### src/rtl/drp_pkg.sv
// Shared definitions for the DRP reconfiguration controller: register map,
// field positions, reset values, reserved-bit masks and FSM state type.
package drp_pkg;

    localparam int unsigned ADDR_W     = 7;
    localparam int unsigned DATA_W     = 16;
    localparam int unsigned N_REGS     = 23;
    localparam int unsigned IDX_W      = 5;
    localparam int unsigned CNT_W      = 2;

    // DRP addresses
    localparam logic [ADDR_W-1:0] ADDR_CH5_R1  = 7'h06;
    localparam logic [ADDR_W-1:0] ADDR_CH5_R2  = 7'h07;
    localparam logic [ADDR_W-1:0] ADDR_CH0_R1  = 7'h08;
    localparam logic [ADDR_W-1:0] ADDR_CH4_R2  = 7'h11;
    localparam logic [ADDR_W-1:0] ADDR_CH6_R1  = 7'h12;
    localparam logic [ADDR_W-1:0] ADDR_CH6_R2  = 7'h13;
    localparam logic [ADDR_W-1:0] ADDR_FB_R1   = 7'h14;
    localparam logic [ADDR_W-1:0] ADDR_FB_R2   = 7'h15;
    localparam logic [ADDR_W-1:0] ADDR_DIV     = 7'h16;
    localparam logic [ADDR_W-1:0] ADDR_LOCK_LO = 7'h18;
    localparam logic [ADDR_W-1:0] ADDR_LOCK_HI = 7'h1A;
    localparam logic [ADDR_W-1:0] ADDR_POWER   = 7'h28;
    localparam logic [ADDR_W-1:0] ADDR_FILT1   = 7'h4E;
    localparam logic [ADDR_W-1:0] ADDR_FILT2   = 7'h4F;

    // Storage indices: channel i at 2i/2i+1, then FB, Div, Lock x3, Power, Filt x2
    localparam int unsigned IDX_FB_R1  = 14;
    localparam int unsigned IDX_FB_R2  = 15;
    localparam int unsigned IDX_DIV    = 16;
    localparam int unsigned IDX_LOCK   = 17;
    localparam int unsigned IDX_POWER  = 20;
    localparam int unsigned IDX_FILT1  = 21;
    localparam int unsigned IDX_FILT2  = 22;

    // Field bit positions
    localparam int unsigned R1_PMUX_LSB     = 13;
    localparam int unsigned R1_HIGH_LSB     = 6;
    localparam int unsigned R1_LOW_LSB      = 0;
    localparam int unsigned R2_EDGE_BIT     = 7;
    localparam int unsigned R2_NOCOUNT_BIT  = 6;
    localparam int unsigned R2_DELAY_LSB    = 0;
    localparam int unsigned DIV_NOCOUNT_BIT = 12;

    // Register reset values
    localparam logic [DATA_W-1:0] RST_CLKREG1 = 16'h0041;
    localparam logic [DATA_W-1:0] RST_CLKREG2 = 16'h0000;
    localparam logic [DATA_W-1:0] RST_DIV     = 16'h1041;
    localparam logic [DATA_W-1:0] RST_POWER   = 16'h1111;
    localparam logic [DATA_W-1:0] RST_MISC    = 16'h0000;

    // Decoded output reset values
    localparam logic [7:0] RST_DIVIDE = 8'd2;
    localparam logic [6:0] RST_HIGH   = 7'd1;
    localparam logic [7:0] RST_MULT   = 8'd2;
    localparam logic [7:0] RST_DIVCLK = 8'd1;

    // Reserved-bit masks
    localparam logic [DATA_W-1:0] RSV_CLKREG1 = 16'h1000;
    localparam logic [DATA_W-1:0] RSV_CLKREG2 = 16'hFC00;
    localparam logic [DATA_W-1:0] RSV_DIV     = 16'hC000;
    localparam logic [DATA_W-1:0] RSV_NONE    = 16'h0000;

    typedef enum logic {S_IDLE, S_WAIT} drp_state_t;

    typedef struct packed {
        logic             hit;
        logic [IDX_W-1:0] idx;
    } reg_sel_t;

    // 6-bit count field where 0 encodes 64
    function automatic logic [6:0] count_val(input logic [5:0] f);
        return (f == 6'd0) ? 7'd64 : {1'b0, f};
    endfunction

    // High + low count of a ClkReg1-style register
    function automatic logic [7:0] count_sum(input logic [DATA_W-1:0] r1);
        return 8'(count_val(r1[R1_HIGH_LSB +: 6])) + 8'(count_val(r1[R1_LOW_LSB +: 6]));
    endfunction

    // Map a DRP address to a storage index; channels >= n_clkout are unmapped
    function automatic reg_sel_t addr_decode(input logic [ADDR_W-1:0] addr,
                                             input int unsigned      n_clkout);
        reg_sel_t    sel;
        int unsigned ch;
        logic        is_ch;
        sel   = '0;
        ch    = 0;
        is_ch = 1'b0;
        if (addr == ADDR_CH5_R1 || addr == ADDR_CH5_R2) begin
            ch    = 5;
            is_ch = 1'b1;
        end else if (addr >= ADDR_CH0_R1 && addr <= ADDR_CH4_R2) begin
            ch    = 32'(addr[ADDR_W-1:1]) - 32'd4;
            is_ch = 1'b1;
        end else if (addr == ADDR_CH6_R1 || addr == ADDR_CH6_R2) begin
            ch    = 6;
            is_ch = 1'b1;
        end
        if (is_ch) begin
            if (ch < n_clkout) begin
                sel.hit = 1'b1;
                sel.idx = IDX_W'(2 * ch) | IDX_W'(addr[0]);
            end
        end else if (addr == ADDR_FB_R1) begin
            sel.hit = 1'b1;
            sel.idx = IDX_W'(IDX_FB_R1);
        end else if (addr == ADDR_FB_R2) begin
            sel.hit = 1'b1;
            sel.idx = IDX_W'(IDX_FB_R2);
        end else if (addr == ADDR_DIV) begin
            sel.hit = 1'b1;
            sel.idx = IDX_W'(IDX_DIV);
        end else if (addr >= ADDR_LOCK_LO && addr <= ADDR_LOCK_HI) begin
            sel.hit = 1'b1;
            sel.idx = IDX_W'(IDX_LOCK) + IDX_W'(addr - ADDR_LOCK_LO);
        end else if (addr == ADDR_POWER) begin
            sel.hit = 1'b1;
            sel.idx = IDX_W'(IDX_POWER);
        end else if (addr == ADDR_FILT1) begin
            sel.hit = 1'b1;
            sel.idx = IDX_W'(IDX_FILT1);
        end else if (addr == ADDR_FILT2) begin
            sel.hit = 1'b1;
            sel.idx = IDX_W'(IDX_FILT2);
        end
        return sel;
    endfunction

    // Reset value by storage index
    function automatic logic [DATA_W-1:0] reg_reset(input int unsigned idx);
        logic [DATA_W-1:0] val;
        if (idx <= IDX_FB_R2)       val = (idx % 2 == 1) ? RST_CLKREG2 : RST_CLKREG1;
        else if (idx == IDX_DIV)    val = RST_DIV;
        else if (idx == IDX_POWER)  val = RST_POWER;
        else                        val = RST_MISC;
        return val;
    endfunction

    // Reserved-bit mask by storage index
    function automatic logic [DATA_W-1:0] reg_rsv_mask(input int unsigned idx);
        logic [DATA_W-1:0] val;
        if (idx <= IDX_FB_R2)       val = (idx % 2 == 1) ? RSV_CLKREG2 : RSV_CLKREG1;
        else if (idx == IDX_DIV)    val = RSV_DIV;
        else                        val = RSV_NONE;
        return val;
    endfunction

endpackage

### src/rtl/drp_clkreg_decode.sv
// Decodes one ClkReg1/ClkReg2 pair into divide, high time, edge, delay and
// phase-mux fields. Purely combinational.
module drp_clkreg_decode
    import drp_pkg::*;
(
    input  logic [DATA_W-1:0] reg1,
    input  logic [DATA_W-1:0] reg2,
    output logic [7:0]        divide_c,
    output logic [6:0]        high_c,
    output logic              edge_c,
    output logic [5:0]        delay_c,
    output logic [2:0]        pmux_c
);

    logic unused_bits;
    assign unused_bits = ^{reg1[12], reg2[15:8]};

    // Count fields, overridden when the counter is bypassed (no-count)
    always_comb begin
        divide_c = count_sum(reg1);
        high_c   = count_val(reg1[R1_HIGH_LSB +: 6]);
        edge_c   = reg2[R2_EDGE_BIT];
        if (reg2[R2_NOCOUNT_BIT]) begin
            divide_c = 8'd1;
            high_c   = 7'd1;
            edge_c   = 1'b0;
        end
    end

    assign delay_c = reg2[R2_DELAY_LSB +: 6];
    assign pmux_c  = reg1[R1_PMUX_LSB +: 3];

endmodule

### src/rtl/drp_reconf_ctrl.sv
// DRP register bank and clock-config decoder. Accepts one DRP transaction at
// a time (back-to-back allowed in the DRDY cycle), answers after RD_LATENCY
// cycles and republishes decoded clock settings on every mapped write.
// Optional: DRP_RESERVED_CHECK_EN protects reserved bits and flags writes
// that try to change them.
module drp_reconf_ctrl
    import drp_pkg::*;
#(
    parameter int unsigned N_CLKOUT   = 7,
    parameter int unsigned RD_LATENCY = 1
) (
    input  logic                    DCLK,
    input  logic                    RST,
    input  logic [6:0]              DADDR,
    input  logic                    DEN,
    input  logic                    DWE,
    input  logic [15:0]             DI,
    output logic [15:0]             DO,
    output logic                    DRDY,
    output logic [8*N_CLKOUT-1:0]   CLKOUT_DIVIDE,
    output logic [7*N_CLKOUT-1:0]   CLKOUT_HIGH,
    output logic [N_CLKOUT-1:0]     CLKOUT_EDGE,
    output logic [6*N_CLKOUT-1:0]   CLKOUT_DELAY,
    output logic [3*N_CLKOUT-1:0]   CLKOUT_PMUX,
    output logic [7:0]              CLKFBOUT_MULT,
    output logic [7:0]              DIVCLK_DIVIDE,
    output logic                    CFG_UPDATE,
    output logic                    DRP_ERR
);

    drp_state_t        state;
    logic [CNT_W-1:0]  cnt;
    logic [DATA_W-1:0] regs   [N_REGS];
    logic [DATA_W-1:0] regs_d [N_REGS];

    reg_sel_t          sel;
    logic [DATA_W-1:0] old_val;
    logic [DATA_W-1:0] wr_data;
    logic              rsv_err;
    logic              accept;
    logic              busy_den;
    logic              wr_en;
    logic [DATA_W-1:0] acc_data;
    logic              acc_err;
    logic              acc_upd;
    logic [DATA_W-1:0] pend_data;
    logic              pend_err;
    logic              pend_upd;
    logic              fire;
    logic [DATA_W-1:0] fire_data;
    logic              fire_err;
    logic              fire_upd;

    logic [N_CLKOUT-1:0][7:0] ch_divide_c;
    logic [N_CLKOUT-1:0][6:0] ch_high_c;
    logic [N_CLKOUT-1:0]      ch_edge_c;
    logic [N_CLKOUT-1:0][5:0] ch_delay_c;
    logic [N_CLKOUT-1:0][2:0] ch_pmux_c;
    logic [7:0]               fb_mult_c;
    logic [6:0]               fb_unused_high;
    logic                     fb_unused_edge;
    logic [5:0]               fb_unused_delay;
    logic [2:0]               fb_unused_pmux;
    logic [7:0]               divclk_c;

    assign sel      = addr_decode(DADDR, N_CLKOUT);
    assign accept   = DEN && (state == S_IDLE || DRDY);
    assign busy_den = DEN && (state == S_WAIT) && !DRDY;
    assign wr_en    = accept && DWE && sel.hit;
    assign acc_data = (!DWE && sel.hit) ? old_val : '0;
    assign acc_err  = !sel.hit || (DWE && rsv_err);
    assign acc_upd  = DWE && sel.hit;

    // Completion happens on the accept edge itself when latency is one
    assign fire      = (RD_LATENCY == 1) ? accept   : (state == S_WAIT && !DRDY && cnt == CNT_W'(1));
    assign fire_data = (RD_LATENCY == 1) ? acc_data : pend_data;
    assign fire_err  = (RD_LATENCY == 1) ? acc_err  : pend_err;
    assign fire_upd  = (RD_LATENCY == 1) ? acc_upd  : pend_upd;

    // Write data merge and reserved-bit check
    always_comb begin
        old_val = regs[sel.idx];
`ifdef DRP_RESERVED_CHECK_EN
        wr_data = (DI & ~reg_rsv_mask(32'(sel.idx))) | (old_val & reg_rsv_mask(32'(sel.idx)));
        rsv_err = |((DI ^ old_val) & reg_rsv_mask(32'(sel.idx)));
`else
        wr_data = DI;
        rsv_err = 1'b0;
`endif
    end

    // Register file as it will be after this edge; decoders look ahead so a
    // single-cycle write is reflected in the same DRDY cycle
    always_comb begin
        regs_d = regs;
        if (wr_en) regs_d[sel.idx] = wr_data;
    end

    for (genvar i = 0; i < N_CLKOUT; i++) begin : g_ch
        drp_clkreg_decode u_dec (
            .reg1     (regs_d[2*i]),
            .reg2     (regs_d[2*i+1]),
            .divide_c (ch_divide_c[i]),
            .high_c   (ch_high_c[i]),
            .edge_c   (ch_edge_c[i]),
            .delay_c  (ch_delay_c[i]),
            .pmux_c   (ch_pmux_c[i])
        );
    end

    drp_clkreg_decode u_fb_dec (
        .reg1     (regs_d[IDX_FB_R1]),
        .reg2     (regs_d[IDX_FB_R2]),
        .divide_c (fb_mult_c),
        .high_c   (fb_unused_high),
        .edge_c   (fb_unused_edge),
        .delay_c  (fb_unused_delay),
        .pmux_c   (fb_unused_pmux)
    );

    assign divclk_c = regs_d[IDX_DIV][DIV_NOCOUNT_BIT] ? 8'd1 : count_sum(regs_d[IDX_DIV]);

    // Register storage
    always_ff @(posedge DCLK) begin
        if (RST) begin
            for (int unsigned k = 0; k < N_REGS; k++) regs[k] <= reg_reset(k);
        end else begin
            regs <= regs_d;
        end
    end

    // Transaction FSM with registered DRDY/DO/DRP_ERR/CFG_UPDATE
    always_ff @(posedge DCLK) begin
        if (RST) begin
            state      <= S_IDLE;
            cnt        <= '0;
            pend_data  <= '0;
            pend_err   <= 1'b0;
            pend_upd   <= 1'b0;
            DRDY       <= 1'b0;
            DO         <= '0;
            DRP_ERR    <= 1'b0;
            CFG_UPDATE <= 1'b0;
        end else begin
            DRDY       <= fire;
            DO         <= fire ? fire_data : '0;
            DRP_ERR    <= (fire && fire_err) || busy_den;
            CFG_UPDATE <= fire && fire_upd;
            if (accept) begin
                state     <= S_WAIT;
                cnt       <= CNT_W'(RD_LATENCY - 1);
                pend_data <= acc_data;
                pend_err  <= acc_err;
                pend_upd  <= acc_upd;
            end else if (state == S_WAIT) begin
                if (DRDY) state <= S_IDLE;
                else      cnt   <= cnt - CNT_W'(1);
            end
        end
    end

    // Decoded clock settings, republished only when a mapped write completes
    always_ff @(posedge DCLK) begin
        if (RST) begin
            CLKOUT_DIVIDE <= {N_CLKOUT{RST_DIVIDE}};
            CLKOUT_HIGH   <= {N_CLKOUT{RST_HIGH}};
            CLKOUT_EDGE   <= '0;
            CLKOUT_DELAY  <= '0;
            CLKOUT_PMUX   <= '0;
            CLKFBOUT_MULT <= RST_MULT;
            DIVCLK_DIVIDE <= RST_DIVCLK;
        end else if (fire && fire_upd) begin
            CLKOUT_DIVIDE <= ch_divide_c;
            CLKOUT_HIGH   <= ch_high_c;
            CLKOUT_EDGE   <= ch_edge_c;
            CLKOUT_DELAY  <= ch_delay_c;
            CLKOUT_PMUX   <= ch_pmux_c;
            CLKFBOUT_MULT <= fb_mult_c;
            DIVCLK_DIVIDE <= divclk_c;
        end
    end

endmodule

### config.mk
export PLATFORM = ihp-sg13g2
export DESIGN_NAME = drp_reconf_ctrl
export DESIGN_NICKNAME = d
export VERILOG_FILES = /design/src/rtl/drp_pkg.sv /design/src/rtl/drp_clkreg_decode.sv /design/src/rtl/drp_reconf_ctrl.sv
export SDC_FILE = /design/constraint.sdc
export NUM_CORES = 1
export LEC_CHECK = 0
export BUFFER_PORTS_ARGS = -buffer_cell sg13g2_buf_2
export CORE_MARGIN = 24
export CORE_UTILIZATION = 30
export CTS_CLUSTER_DIAMETER = 60
export CTS_CLUSTER_SIZE = 5
export DETAILED_ROUTE_END_ITERATION = 8
export PLACE_DENSITY = 0.44
export SYNTH_ARGS = -nofsm -noshare
export SYNTH_HDL_FRONTEND = slang
export SYNTH_SLANG_ARGS = --single-unit
### constraint.sdc
create_clock -name DCLK -period 2.2 [get_ports DCLK]
set_input_delay 0.44 -clock DCLK [delete_from_list [all_inputs] [get_ports DCLK]]
set_output_delay 0.44 -clock DCLK [all_outputs]
set_load 0.005 [all_outputs]
==> results_dict.tcl, run 1 <==
set metrics [dict create \
    start_util_pct 30.33 \
    antenna_found_initial 3 \
    grt.busiest_layer "Metal2" \
    r2r_slack_ps 180 \
    gp_congestion 0.5123 \
    cts_buffers 178 \
    p_leak_nw 7776 \
    cp_common_cell "buf_2" \
    htree_levels 5 \
    grt_use_metal4_pct 0.1435 \
    internal_power_mw 26.89 \
    gr-usage-metal2_pct 22.20 \
    crit_cells 15 \
    seq_area_frac_synth_pct 48.14 \
    ys_ff_latch 579 \
    grt_use_metal3_pct 17.31 \
    io_buffers 236 \
    synth_area_um2 58920 \
    path_cells "buf_2 > buf_2 > nand3b_1 > o21ai_1 > a21oi_2 > nand2_1 > buf_8 > buf_2 > buf_2 > buf_2 > nor2_2 > buf_2 > a221oi_1 > a21o_1 > o21ai_1" \
    drv_slew 0 \
    violations "max-fanout violations" \
    tightest_slew_ps 481.3 \
    sw_frac_of_total_pct 17.03 \
    crit_type "in -> reg" \
    multi_input_area_um2 26130 \
    ir_worst_vdd_uv 11790 \
    power.switching_mw 5.521 \
    setup_viol 0 \
    cts_tree "done" \
    taps 0 \
    drt-metal2-wl_mm 91.71 \
    worstHoldStart "DEN" \
    max-slew-margin-rel_pct 80.81 \
    holdPathStages 3 \
    postRouteAntennaNets 0 \
    ioPinCount 237 \
    p_comb_share_pct 4.0 \
    drtPass1Iterations 5 \
    crit_family "buffers and inverters" \
    hold-worst-slack_ps 249.5 \
    rsz0062_at_grt "false" \
    clk_latency_ps 410 \
    synth_common_cells "nand2_1 (607), dfrbpq_1 (579), buf_1 (318), a21oi_1 (302), mux2_1 (293)" \
    dp_hpwl_mm 151.6 \
    worst-path-max-fanout 8 \
    rr_endpoint "CLKOUT_HIGH[4]" \
    dr_wl_metal3_mm 90.17 \
    ys_top_cells_by_area "dfrbpq_1 (48%), mux2_1 (9.0%), nand2_1 (7.5%)" \
    drc 0 \
    reg2regPathDepth 12 \
    grt_overflow 0 \
    p_per_area_nw_per_um2 419.5 \
    layout-drive-gt1-share_pct 14.71 \
    first_iter_violations 1649 \
    synthFlopType "dfrbpq_1" \
    r2r_start "DRDY" \
    fin_area_um2 77290 \
    slowest_stage "nor2_2" \
    critical_path_buf_inv_count 7 \
    fin_nets 4933 \
    yosys.area.top_type "dfrbpq_1" \
    start_kind "primary input" \
    die_y_um 491.2 \
    diodes 0 \
    dpl-instance-area_um2 68750 \
    clk_path_buf_depth 4 \
    drv_cap 0 \
    rows 116 \
    synth_most_common_cell "nand2_1" \
    via_per_inst 5.801 \
    fmax_ghz 0.4776 \
    status "finished with violations" \
    min_to "state" \
    core_area_um2 194300 \
    syn_avg_cell_area_um2 16.22 \
    synth_cells 3632 \
    die_area_um2 241300 \
    vias 28670 \
    cts_setup_buffers 0 \
    grt_pass1_wl_mm 259.8 \
    die_w_um 491.2 \
    ff_latch_area_um2 28360 \
    drv_fanout 1 \
    ys_types 38 \
    drt_wl_total_mm 186.6 \
    area_growth_pct 31.17 \
    clk_root_buffer_cell "buf_16" \
    avgRoutedWirePerCell_um 37.76 \
    grt_use_total_pct 9.813 \
    final_hold_viol_count 0 \
    hp-class "in -> reg" \
    cp.required_ps 2470 \
    wl_metal4_mm 4.679 \
    seqPwrFrac_pct 44.0 \
    yosys_warnings 1 \
    arrival_ps 2370 \
    clkTransAtPathRegs_ps 20 \
    fin_crit_ps 2094 \
    p_clk_share_pct 51.9 \
    yosysTopAreaCellShare_pct 48.14 \
    grt_max_degree 17 \
    critPathMaxStageDelay_ps 210 \
    grt_pass1_vias 29810 \
    finalClockSkew_ps 13.34 \
    post-route-period-util_pct 95.17 \
    cp-end-kind "flop" \
    fillers 12190 \
    clkSinkCount 579 \
    fin_util_pct 39.79 \
]
-- final cells by class --
type	instances	share of cell area (%)
clock buffer	189	10.81
clock inverter	27	0.2113
inverter	93	0.6550
multi-input combinational	2502	33.81
sequential	579	36.70
tie	579	5.437
timing repair buffer	973	12.38
-- placed cells by master, fill, tap and decap left out, types with 32 or more instances in the layout --
cell,instances
xnor2_1,83
buf_16,184
nor2_1,289
xor2_1,35
nor3_1,103
and2_1,154
dfrbpq_1,579
nand2_1,607
a22oi_1,84
o21ai_1,198
buf_4,60
a21oi_1,302
tiehi,579
a221oi_1,41
mux4_1,32
buf_2,370
inv_1,111
mux2_1,293
nand3_1,87
buf_8,84
buf_1,464
-- flip-flops by register name, summed over array words and instances (netlist names) --
signal,count
CLKOUT_DIVIDE,56
regs,368
DRDY,1
CLKOUT_EDGE,7
state,1
DO,16
CLKOUT_DELAY,42
CFG_UPDATE,1
CLKFBOUT_MULT,8
CLKOUT_PMUX,21
DRP_ERR,1
DIVCLK_DIVIDE,8
CLKOUT_HIGH,49
-- how the worst max path moves through the flow --
| stage | start | to | slack [ps] |
|---|---|---|---|
| after CTS | DADDR[4] | DO[7] | 80 |
| after detailed placement | DADDR[4] | DO[7] | -550 |
| final | DADDR[4] | DO[1] | 110 |
| after global placement | DADDR[4] | DO[7] | -390 |
| after floorplan | DADDR[1] | CLKOUT_DIVIDE[54] | 130 |
| after global routing | DADDR[4] | DO[7] | 40 |
-- cell families (layout without fill, tap and decap cells) --
| logic type | count (synthesis) | after routing | share of synthesized area (%) |
|---|---|---|---|
| xor+xnor | 118 | 118 | 2.907 |
| compound gates | 652 | 652 | 10.84 |
| simple gates | 1407 | 1407 | 19.48 |
| buf+inv | 550 | 1282 | 7.526 |
| mux | 325 | 325 | 11.09 |
| other cells | 1 | 579 | 0.01232 |
| flops | 579 | 579 | 48.14 |
-- worst register-to-register path, stage by stage (launching register included) --
cell and delay (ps):
dfrbpq_1 190, nand2b_1 170, nand4_1 210, buf_1 120, nor2_2 110, buf_4 130, nand3_1 140, buf_4 130
mux2_1 210, nor2_1 200, buf_2 170, a22oi_1 70, inv_1 40
-- what timing repair did --
| item | in CTS | in global routing |
|---|---|---|
| pin swaps | 0 | 1 |
| endpoints found under the setup margin | 3 | 13 |
| hold endpoints to repair | 0 | 0 |
| gates resized for setup | 1 | 3 |
| hold buffers | 0 | 0 |
-- per-stage QoR --
stage               std cells  setup TNS, ps  power [mW]  setup WS, ps
floorplan                4210              0       15.06         129.5
global placement         4721         -24210       15.68        -386.8
detailed placement       4726         -30800       15.67        -549.0
CTS                      4942              0       32.51         81.20
global route             4942              0       33.16         40.39
finish                   4942              0       32.42         106.2
-- routing by layer --
metal   share of wire, %  vias to the layer above
Metal5             0.022                        -
Metal4               2.5                       10
Metal3                48                      585
Metal2                49                    13360
Metal1                 -                    14710
-- power by group through the flow --
stage	combinational (mW)	sequential, mW	clock, mW
6_report	1.31	14.3	16.8
5_1_grt	1.44	14.3	17.4
4_1_cts	1.30	14.3	16.9
3_5_place_dp	1.30	14.4	0
3_3_place_gp	1.30	14.4	0
2_1_floorplan	0.699	14.4	0
(Power assumes the default switching activity.)
==> run 2, diff against run 1 <==
--- a/config.mk
+++ b/config.mk
@@ -14,4 +14,5 @@
 export PLACE_DENSITY = 0.44
 export SYNTH_ARGS = -nofsm -noshare
 export SYNTH_HDL_FRONTEND = slang
+export SYNTH_HIERARCHICAL = 1
 export SYNTH_SLANG_ARGS = --single-unit
==> run 2 against run 1 <==
Effect of this change:
- the flow finishes with violations (max-fanout violations, negative setup slack)
- first-iteration DRC count decreased by 36%
- combinational power decreased by 16%
- final cell count decreased by 2.9%
- sequential share of layout area decreased by 0.79 points
- critical path depth increased by 6
- setup slack got worse by 350 ps
- global-route usage decreased by 0.89 points
- flip-flop and latch count unchanged
- fmax decreased by 14%
- largest power group unchanged
==> results_dict.tcl, run 2 <==
set metrics [dict create \
    syn_avg_cell_area_um2 17.98 \
    post-route-period-util_pct 111.3 \
    fin_crit_ps 2448 \
    reg_top3 "regs (368), CLKOUT_DIVIDE (56), CLKOUT_HIGH (49)" \
    drv_cap 0 \
    wl_metal4_mm 2.529 \
    cp.required_ps 2480 \
    cp-end-kind "flop" \
    setup_viol 54 \
    clk_latency_ps 410 \
    worst-path-max-fanout 8 \
    clkSinkCount 579 \
    avgRoutedWirePerCell_um 34.90 \
    grt_use_total_pct 8.923 \
    tightest_slew_ps 381.9 \
    rsz0062_at_grt "true" \
    cts_buffers 176 \
    max-slew-margin-rel_pct 84.77 \
    die_y_um 489.4 \
    drv_fanout 1 \
    crit_type "in -> reg" \
    crit_family "simple AND/OR/NAND/NOR gates" \
    drt-metal2-wl_mm 81.07 \
    final_cell_mix "buf_1 (605), dfrbpq_1 (579), tiehi (579)" \
    vias 26710 \
    clk_root_buffer_cell "buf_16" \
    die_area_um2 239500 \
    via_per_inst 5.563 \
    first_iter_violations 1053 \
    area_growth_pct 35.12 \
    cts_tree "done" \
    clkTransAtPathRegs_ps 20 \
    fin_util_pct 40.83 \
    postRouteAntennaNets 0 \
    antenna_found_initial 3 \
    io_buffers 236 \
    core_area_um2 193400 \
    hp-class "in -> reg" \
    critPathMaxStageDelay_ps 200 \
    status "finished with violations" \
    fin_nets 4796 \
    drc 0 \
    drt_wl_total_mm 167.5 \
    final_common_cell "buf_1" \
    dr_wl_metal3_mm 83.93 \
    drtPass1Iterations 5 \
    largest_reg_flops 368 \
    cp_common_cell "nor4_2" \
    slowest_stage "nor4_2" \
    total_power_mw 31.79 \
    r2r_slack_ps -50 \
    layout-drive-gt1-share_pct 21.38 \
    fin_ws_ps -247.8 \
    drv_slew 0 \
    arrival_ps 2730 \
    min_to "regs[76]" \
    p_leak_nw 7650 \
    clk_path_buf_depth 4 \
    grt_pass1_wl_mm 236.4 \
    start_kind "primary input" \
    largest-register "regs" \
    r2r_start "DRDY" \
    grt_pass1_vias 28640 \
    ir_worst_vdd_uv 38140 \
    p_per_area_nw_per_um2 402.6 \
    grt_overflow 0 \
    violations "max-fanout violations, negative setup slack" \
    final_hold_viol_count 0 \
    dp_hpwl_mm 133.5 \
    path_cells "buf_16 > nand2b_1 > nor4_2 > buf_2 > nor2_2 > buf_1 > nand3b_1 > nand2_2 > buf_8 > nor4_2 > buf_8 > buf_8 > mux2_2 > nor4_2 > nand3_1 > buf_1 > nand2_2 > a221oi_1 > nor4_2 > nand2_1 > a21oi_1" \
    holdPathStages 3 \
    htree_levels 5 \
    reg2regPathDepth 20 \
    synth_cells 3250 \
    finalClockSkew_ps 10.96 \
    grt_max_degree 17 \
    start_util_pct 30.22 \
    yosys_warnings 11 \
    synth_area_um2 58450 \
    ioPinCount 237 \
    rows 116 \
    fmax_ghz 0.4085 \
    die_w_um 489.4 \
    hold-worst-slack_ps 282.4 \
    gp_congestion 0.4906 \
    worstHoldStart "DI[12]" \
    critical_path_buf_inv_count 7 \
    rr_endpoint "CLKOUT_DIVIDE[3]" \
    fillers 11990 \
    taps 0 \
]
-- run 2: final cells by class --
class / count / area [um2] / area share, %
antenna: 2 / 10.89 / 0.01378
clock buffer: 182 / 8147 / 10.31
clock inverter: 26 / 161.5 / 0.2045
inverter: 44 / 244.9 / 0.3101
multi-input combinational: 2263 / 27160 / 34.39
sequential: 579 / 28360 / 35.91
tie: 579 / 4202 / 5.321
timing repair buffer: 1126 / 10690 / 13.54
-- run 2: power by group --
| part | switching, mW | internal (mW) |
|---|---|---|
| Combinational | 0.687 | 0.412 |
| Clock | 4.59 | 11.9 |
| Sequential | 0.00915 | 14.2 |
| Total | 5.29 | 26.5 |
-- run 2: layer usage --
metal   GRT usage, %  part of all wire [%]
Metal2         19.43                    48
Metal3         16.37                    50
Metal4        0.1043                   1.5
Metal5             0                     0
-- run 2: how the worst max path moves through the flow --
stage                   from  slack (ps)  cells after the start           endpoint
floorplan           DADDR[1]        -390                     21  CLKOUT_DIVIDE[14]
global placement    DADDR[2]       -1010                     20   CLKFBOUT_MULT[6]
detailed placement  DADDR[2]       -1020                     19   CLKFBOUT_MULT[6]
CTS                 DADDR[4]         -60                     19  CLKOUT_DIVIDE[14]
global route        DADDR[2]        -310                     19   CLKOUT_DIVIDE[6]
finish              DADDR[5]        -250                     21  CLKOUT_DIVIDE[14]
-- run 2: tightest hold or removal path, stage by stage --
cell and delay [ps]:
buf_2 100, nand2_1 50, a21oi_1 60
-- run 2: timing repair --
item,in CTS,in global routing
setup buffers,39,90
endpoints found under the setup margin,71,105
hold buffers,0,0
pin swaps,43,139
gates resized for setup,59,246
-- run 2: stage by stage --
step | setup TNS, ps | setup slack (ps) | area (um2) | std cells
final | -5757 | -247.8 | 78980 | 4801
after global routing | -8549 | -310.4 | 78970 | 4799
after CTS | -339.6 | -63.47 | 77220 | 4737
after detailed placement | -135690 | -1016 | 68270 | 4493
after global placement | -137780 | -1005 | 68270 | 4493
after floorplan | -8415 | -390.7 | 63260 | 3828
==> run 3, diff against run 2 <==
--- a/config.mk
+++ b/config.mk
@@ -6,12 +6,14 @@
 export NUM_CORES = 1
 export LEC_CHECK = 0
 export BUFFER_PORTS_ARGS = -buffer_cell sg13g2_buf_2
-export CORE_MARGIN = 24
+export CORE_MARGIN = 30
 export CORE_UTILIZATION = 30
 export CTS_CLUSTER_DIAMETER = 60
 export CTS_CLUSTER_SIZE = 5
 export DETAILED_ROUTE_END_ITERATION = 8
 export PLACE_DENSITY = 0.44
+export REMOVE_ABC_BUFFERS = 1
+export SKIP_LAST_GASP = 1
 export SYNTH_ARGS = -nofsm -noshare
 export SYNTH_HDL_FRONTEND = slang
 export SYNTH_HIERARCHICAL = 1
==> run 3 against run 2 <==
Effect of this change:
- clock skew increased by 1.6 ps
- largest power group unchanged
- final cell count increased by 0.58%
- first-iteration DRC count decreased by 9.9%
- the run still ends with max-fanout violations, negative setup slack unresolved
- die area increased by 5.0%
- highest routed layer is now Metal5
- setup slack improved by 24 ps
==> results_dict.tcl, run 3 (same netlist as run 2, synthesis figures left out) <==
set metrics [dict create \
    rows 116 \
    worst-path-max-fanout 8 \
    vias 26250 \
    grt_pass1_wl_mm 229.5 \
    grt_max_degree 17 \
    hp-class "reg -> reg" \
    post-route-period-util_pct 110.2 \
    startpoint "DADDR[5]" \
    drv_slew 0 \
    p_comb_share_pct 3.5 \
    drt-metal2-wl_mm 83.77 \
    die_area_um2 251400 \
    postRouteAntennaNets 0 \
    clkSinkCount 579 \
    cp-end-kind "flop" \
    cts_hold_buf 0 \
    fin_ws_ps -223.8 \
    drc 0 \
    dp_hpwl_mm 128.3 \
    largest_reg_flops 368 \
    clkTransAtPathRegs_ps 20 \
    rsz0062_at_grt "true" \
    fmax_ghz 0.4126 \
    area_growth_pct 35.09 \
    clk_path_buf_depth 4 \
    cts_buffers 177 \
    p_per_area_nw_per_um2 404.3 \
    start_kind "primary input" \
    die_w_um 501.4 \
    violations "max-fanout violations, negative setup slack" \
    sw_frac_of_total_pct 16.63 \
    finalClockSkew_ps 12.57 \
    drv_fanout 1 \
    drv_cap 0 \
    clk_root_buffer_cell "buf_16" \
    seqPwrFrac_pct 44.5 \
    ir_worst_vdd_uv 25970 \
    diodes 0 \
    largest-register "regs" \
    grt_pass1_vias 28000 \
    core_area_um2 193400 \
    reg_top3 "regs (368), CLKOUT_DIVIDE (56), CLKOUT_HIGH (49)" \
    wl_metal4_mm 1.725 \
    tightest_slew_ps 311.8 \
    clk_latency_ps 410 \
    stdcell_count 4829 \
    via_per_inst 5.436 \
    antenna_found_initial 1 \
    start_util_pct 30.22 \
    layout-drive-gt1-share_pct 20.07 \
    drtPass1Iterations 4 \
    max-slew-margin-rel_pct 87.57 \
    die_y_um 501.4 \
    first_iter_violations 949 \
    drt_wl_total_mm 162.1 \
    avgRoutedWirePerCell_um 33.56 \
    crit_type "in -> reg" \
    dr_wl_metal3_mm 76.58 \
    fillers 12010 \
    final_cell_mix "buf_1 (621), dfrbpq_1 (579), tiehi (579)" \
    ioPinCount 237 \
    status "finished with violations" \
    setup_viol 43 \
    fin_util_pct 40.82 \
    p_leak_nw 7653 \
    final_hold_viol_count 0 \
    grt_use_total_pct 8.188 \
    htree_levels 5 \
    final_common_cell "buf_1" \
    fin_crit_ps 2424 \
    hold-worst-slack_ps 284.1 \
    r2r_start "DRDY" \
    fin_nets 4824 \
    arrival_ps 2700 \
    p_clk_share_pct 52.0 \
    placed_cells 4510 \
    internal_power_mw 26.61 \
    grt_overflow 0 \
    gp_congestion 0.5032 \
    power.switching_mw 5.310 \
    cts_tree "done" \
    io_buffers 236 \
    worstHoldStart "DIVCLK_DIVIDE[3]" \
    taps 0 \
    cp.required_ps 2480 \
]
run 3: cell types whose count changed in the layout (fill, tap and decap cells not counted), moves of 7 or more:
cell and change:
buf_1 +16, nand2_2 -11, nor4_2 -7, nor2_2 -13, buf_4 +15, mux2_1 +15, nand2_1 +11, nor4_1 +7
mux2_2 -15, a21oi_1 +17, nor2_1 +13, a21oi_2 -17
run 3: layout make-up:
class	count	area, um2	area share, %
Sequential cell	579	28360	35.92
Multi-Input combinational cell	2263	26850	34.00
Timing Repair Buffer	1153	10920	13.83
Clock buffer	185	8217	10.41
Tie cell	579	4202	5.322
Inverter	44	243.1	0.3079
Clock inverter	26	161.5	0.2045
run 3: worst max-delay path: stages:
cell and delay (ps):
buf_16 60, buf_1 60, nor2b_2 80, a22oi_1 130, or3_1 140, buf_2 90, nand3_1 110, or2_1 150
nor4_2 190, buf_8 140, buf_16 80, mux2_2 180, nor4_2 160, nand3_1 130, buf_1 100, or2_1 120
a221oi_1 180, nor4_2 80, nand2_1 40, a21oi_1 60
run 3: routing by layer:
| layer | GRT usage, % | vias to the layer above | share of wire (%) |
|---|---|---|---|
| Metal4 | 0 | 2 | 1.1 |
| Metal3 | 14.30 | 236 | 47 |
| Metal1 | - | 14140 | - |
| Metal5 | 0 | - | 0.00062 |
| Metal2 | 18.82 | 11870 | 52 |
run 3: what timing repair did:
item	4_1_cts	5_1_grt
endpoints found under the setup margin	74	121
pin swaps	50	110
gates cloned	0	0
gates resized for setup	87	204
setup buffers	77	57
run 3: path summary, 6_finish.rpt:
kind                                          end  slack (ps)  cells past startpoint
worst max-delay path            CLKOUT_DIVIDE[14]        -220                     20
worst min-delay path             DIVCLK_DIVIDE[3]         280                      2
worst max register to register   CLKFBOUT_MULT[6]        -110                     18
worst min register to register   DIVCLK_DIVIDE[3]         280                      2
run 3: power by group through the flow:
stage / Combinational [mW] / Clock, mW / Sequential (mW)
2_1_floorplan: 0.563 / 0 / 14.3
3_3_place_gp: 1.05 / 0 / 14.3
3_5_place_dp: 1.05 / 0 / 14.3
4_1_cts: 1.08 / 16.7 / 14.2
5_1_grt: 1.22 / 17.3 / 14.2
6_report: 1.11 / 16.6 / 14.2
run 3: per-stage QoR:
step           setup TNS (ps)  instance area (um2)  setup slack, ps  total power [mW]
6_report                -4078                78960           -223.8             31.92
5_1_grt                 -6145                78960           -253.9             32.69
4_1_cts                -418.9                77780           -74.09             32.02
3_5_place_dp          -130950                68300           -716.1             15.36
3_3_place_gp          -130230                68280           -701.0             15.37
2_1_floorplan        -1353800                58900            -4617             14.87
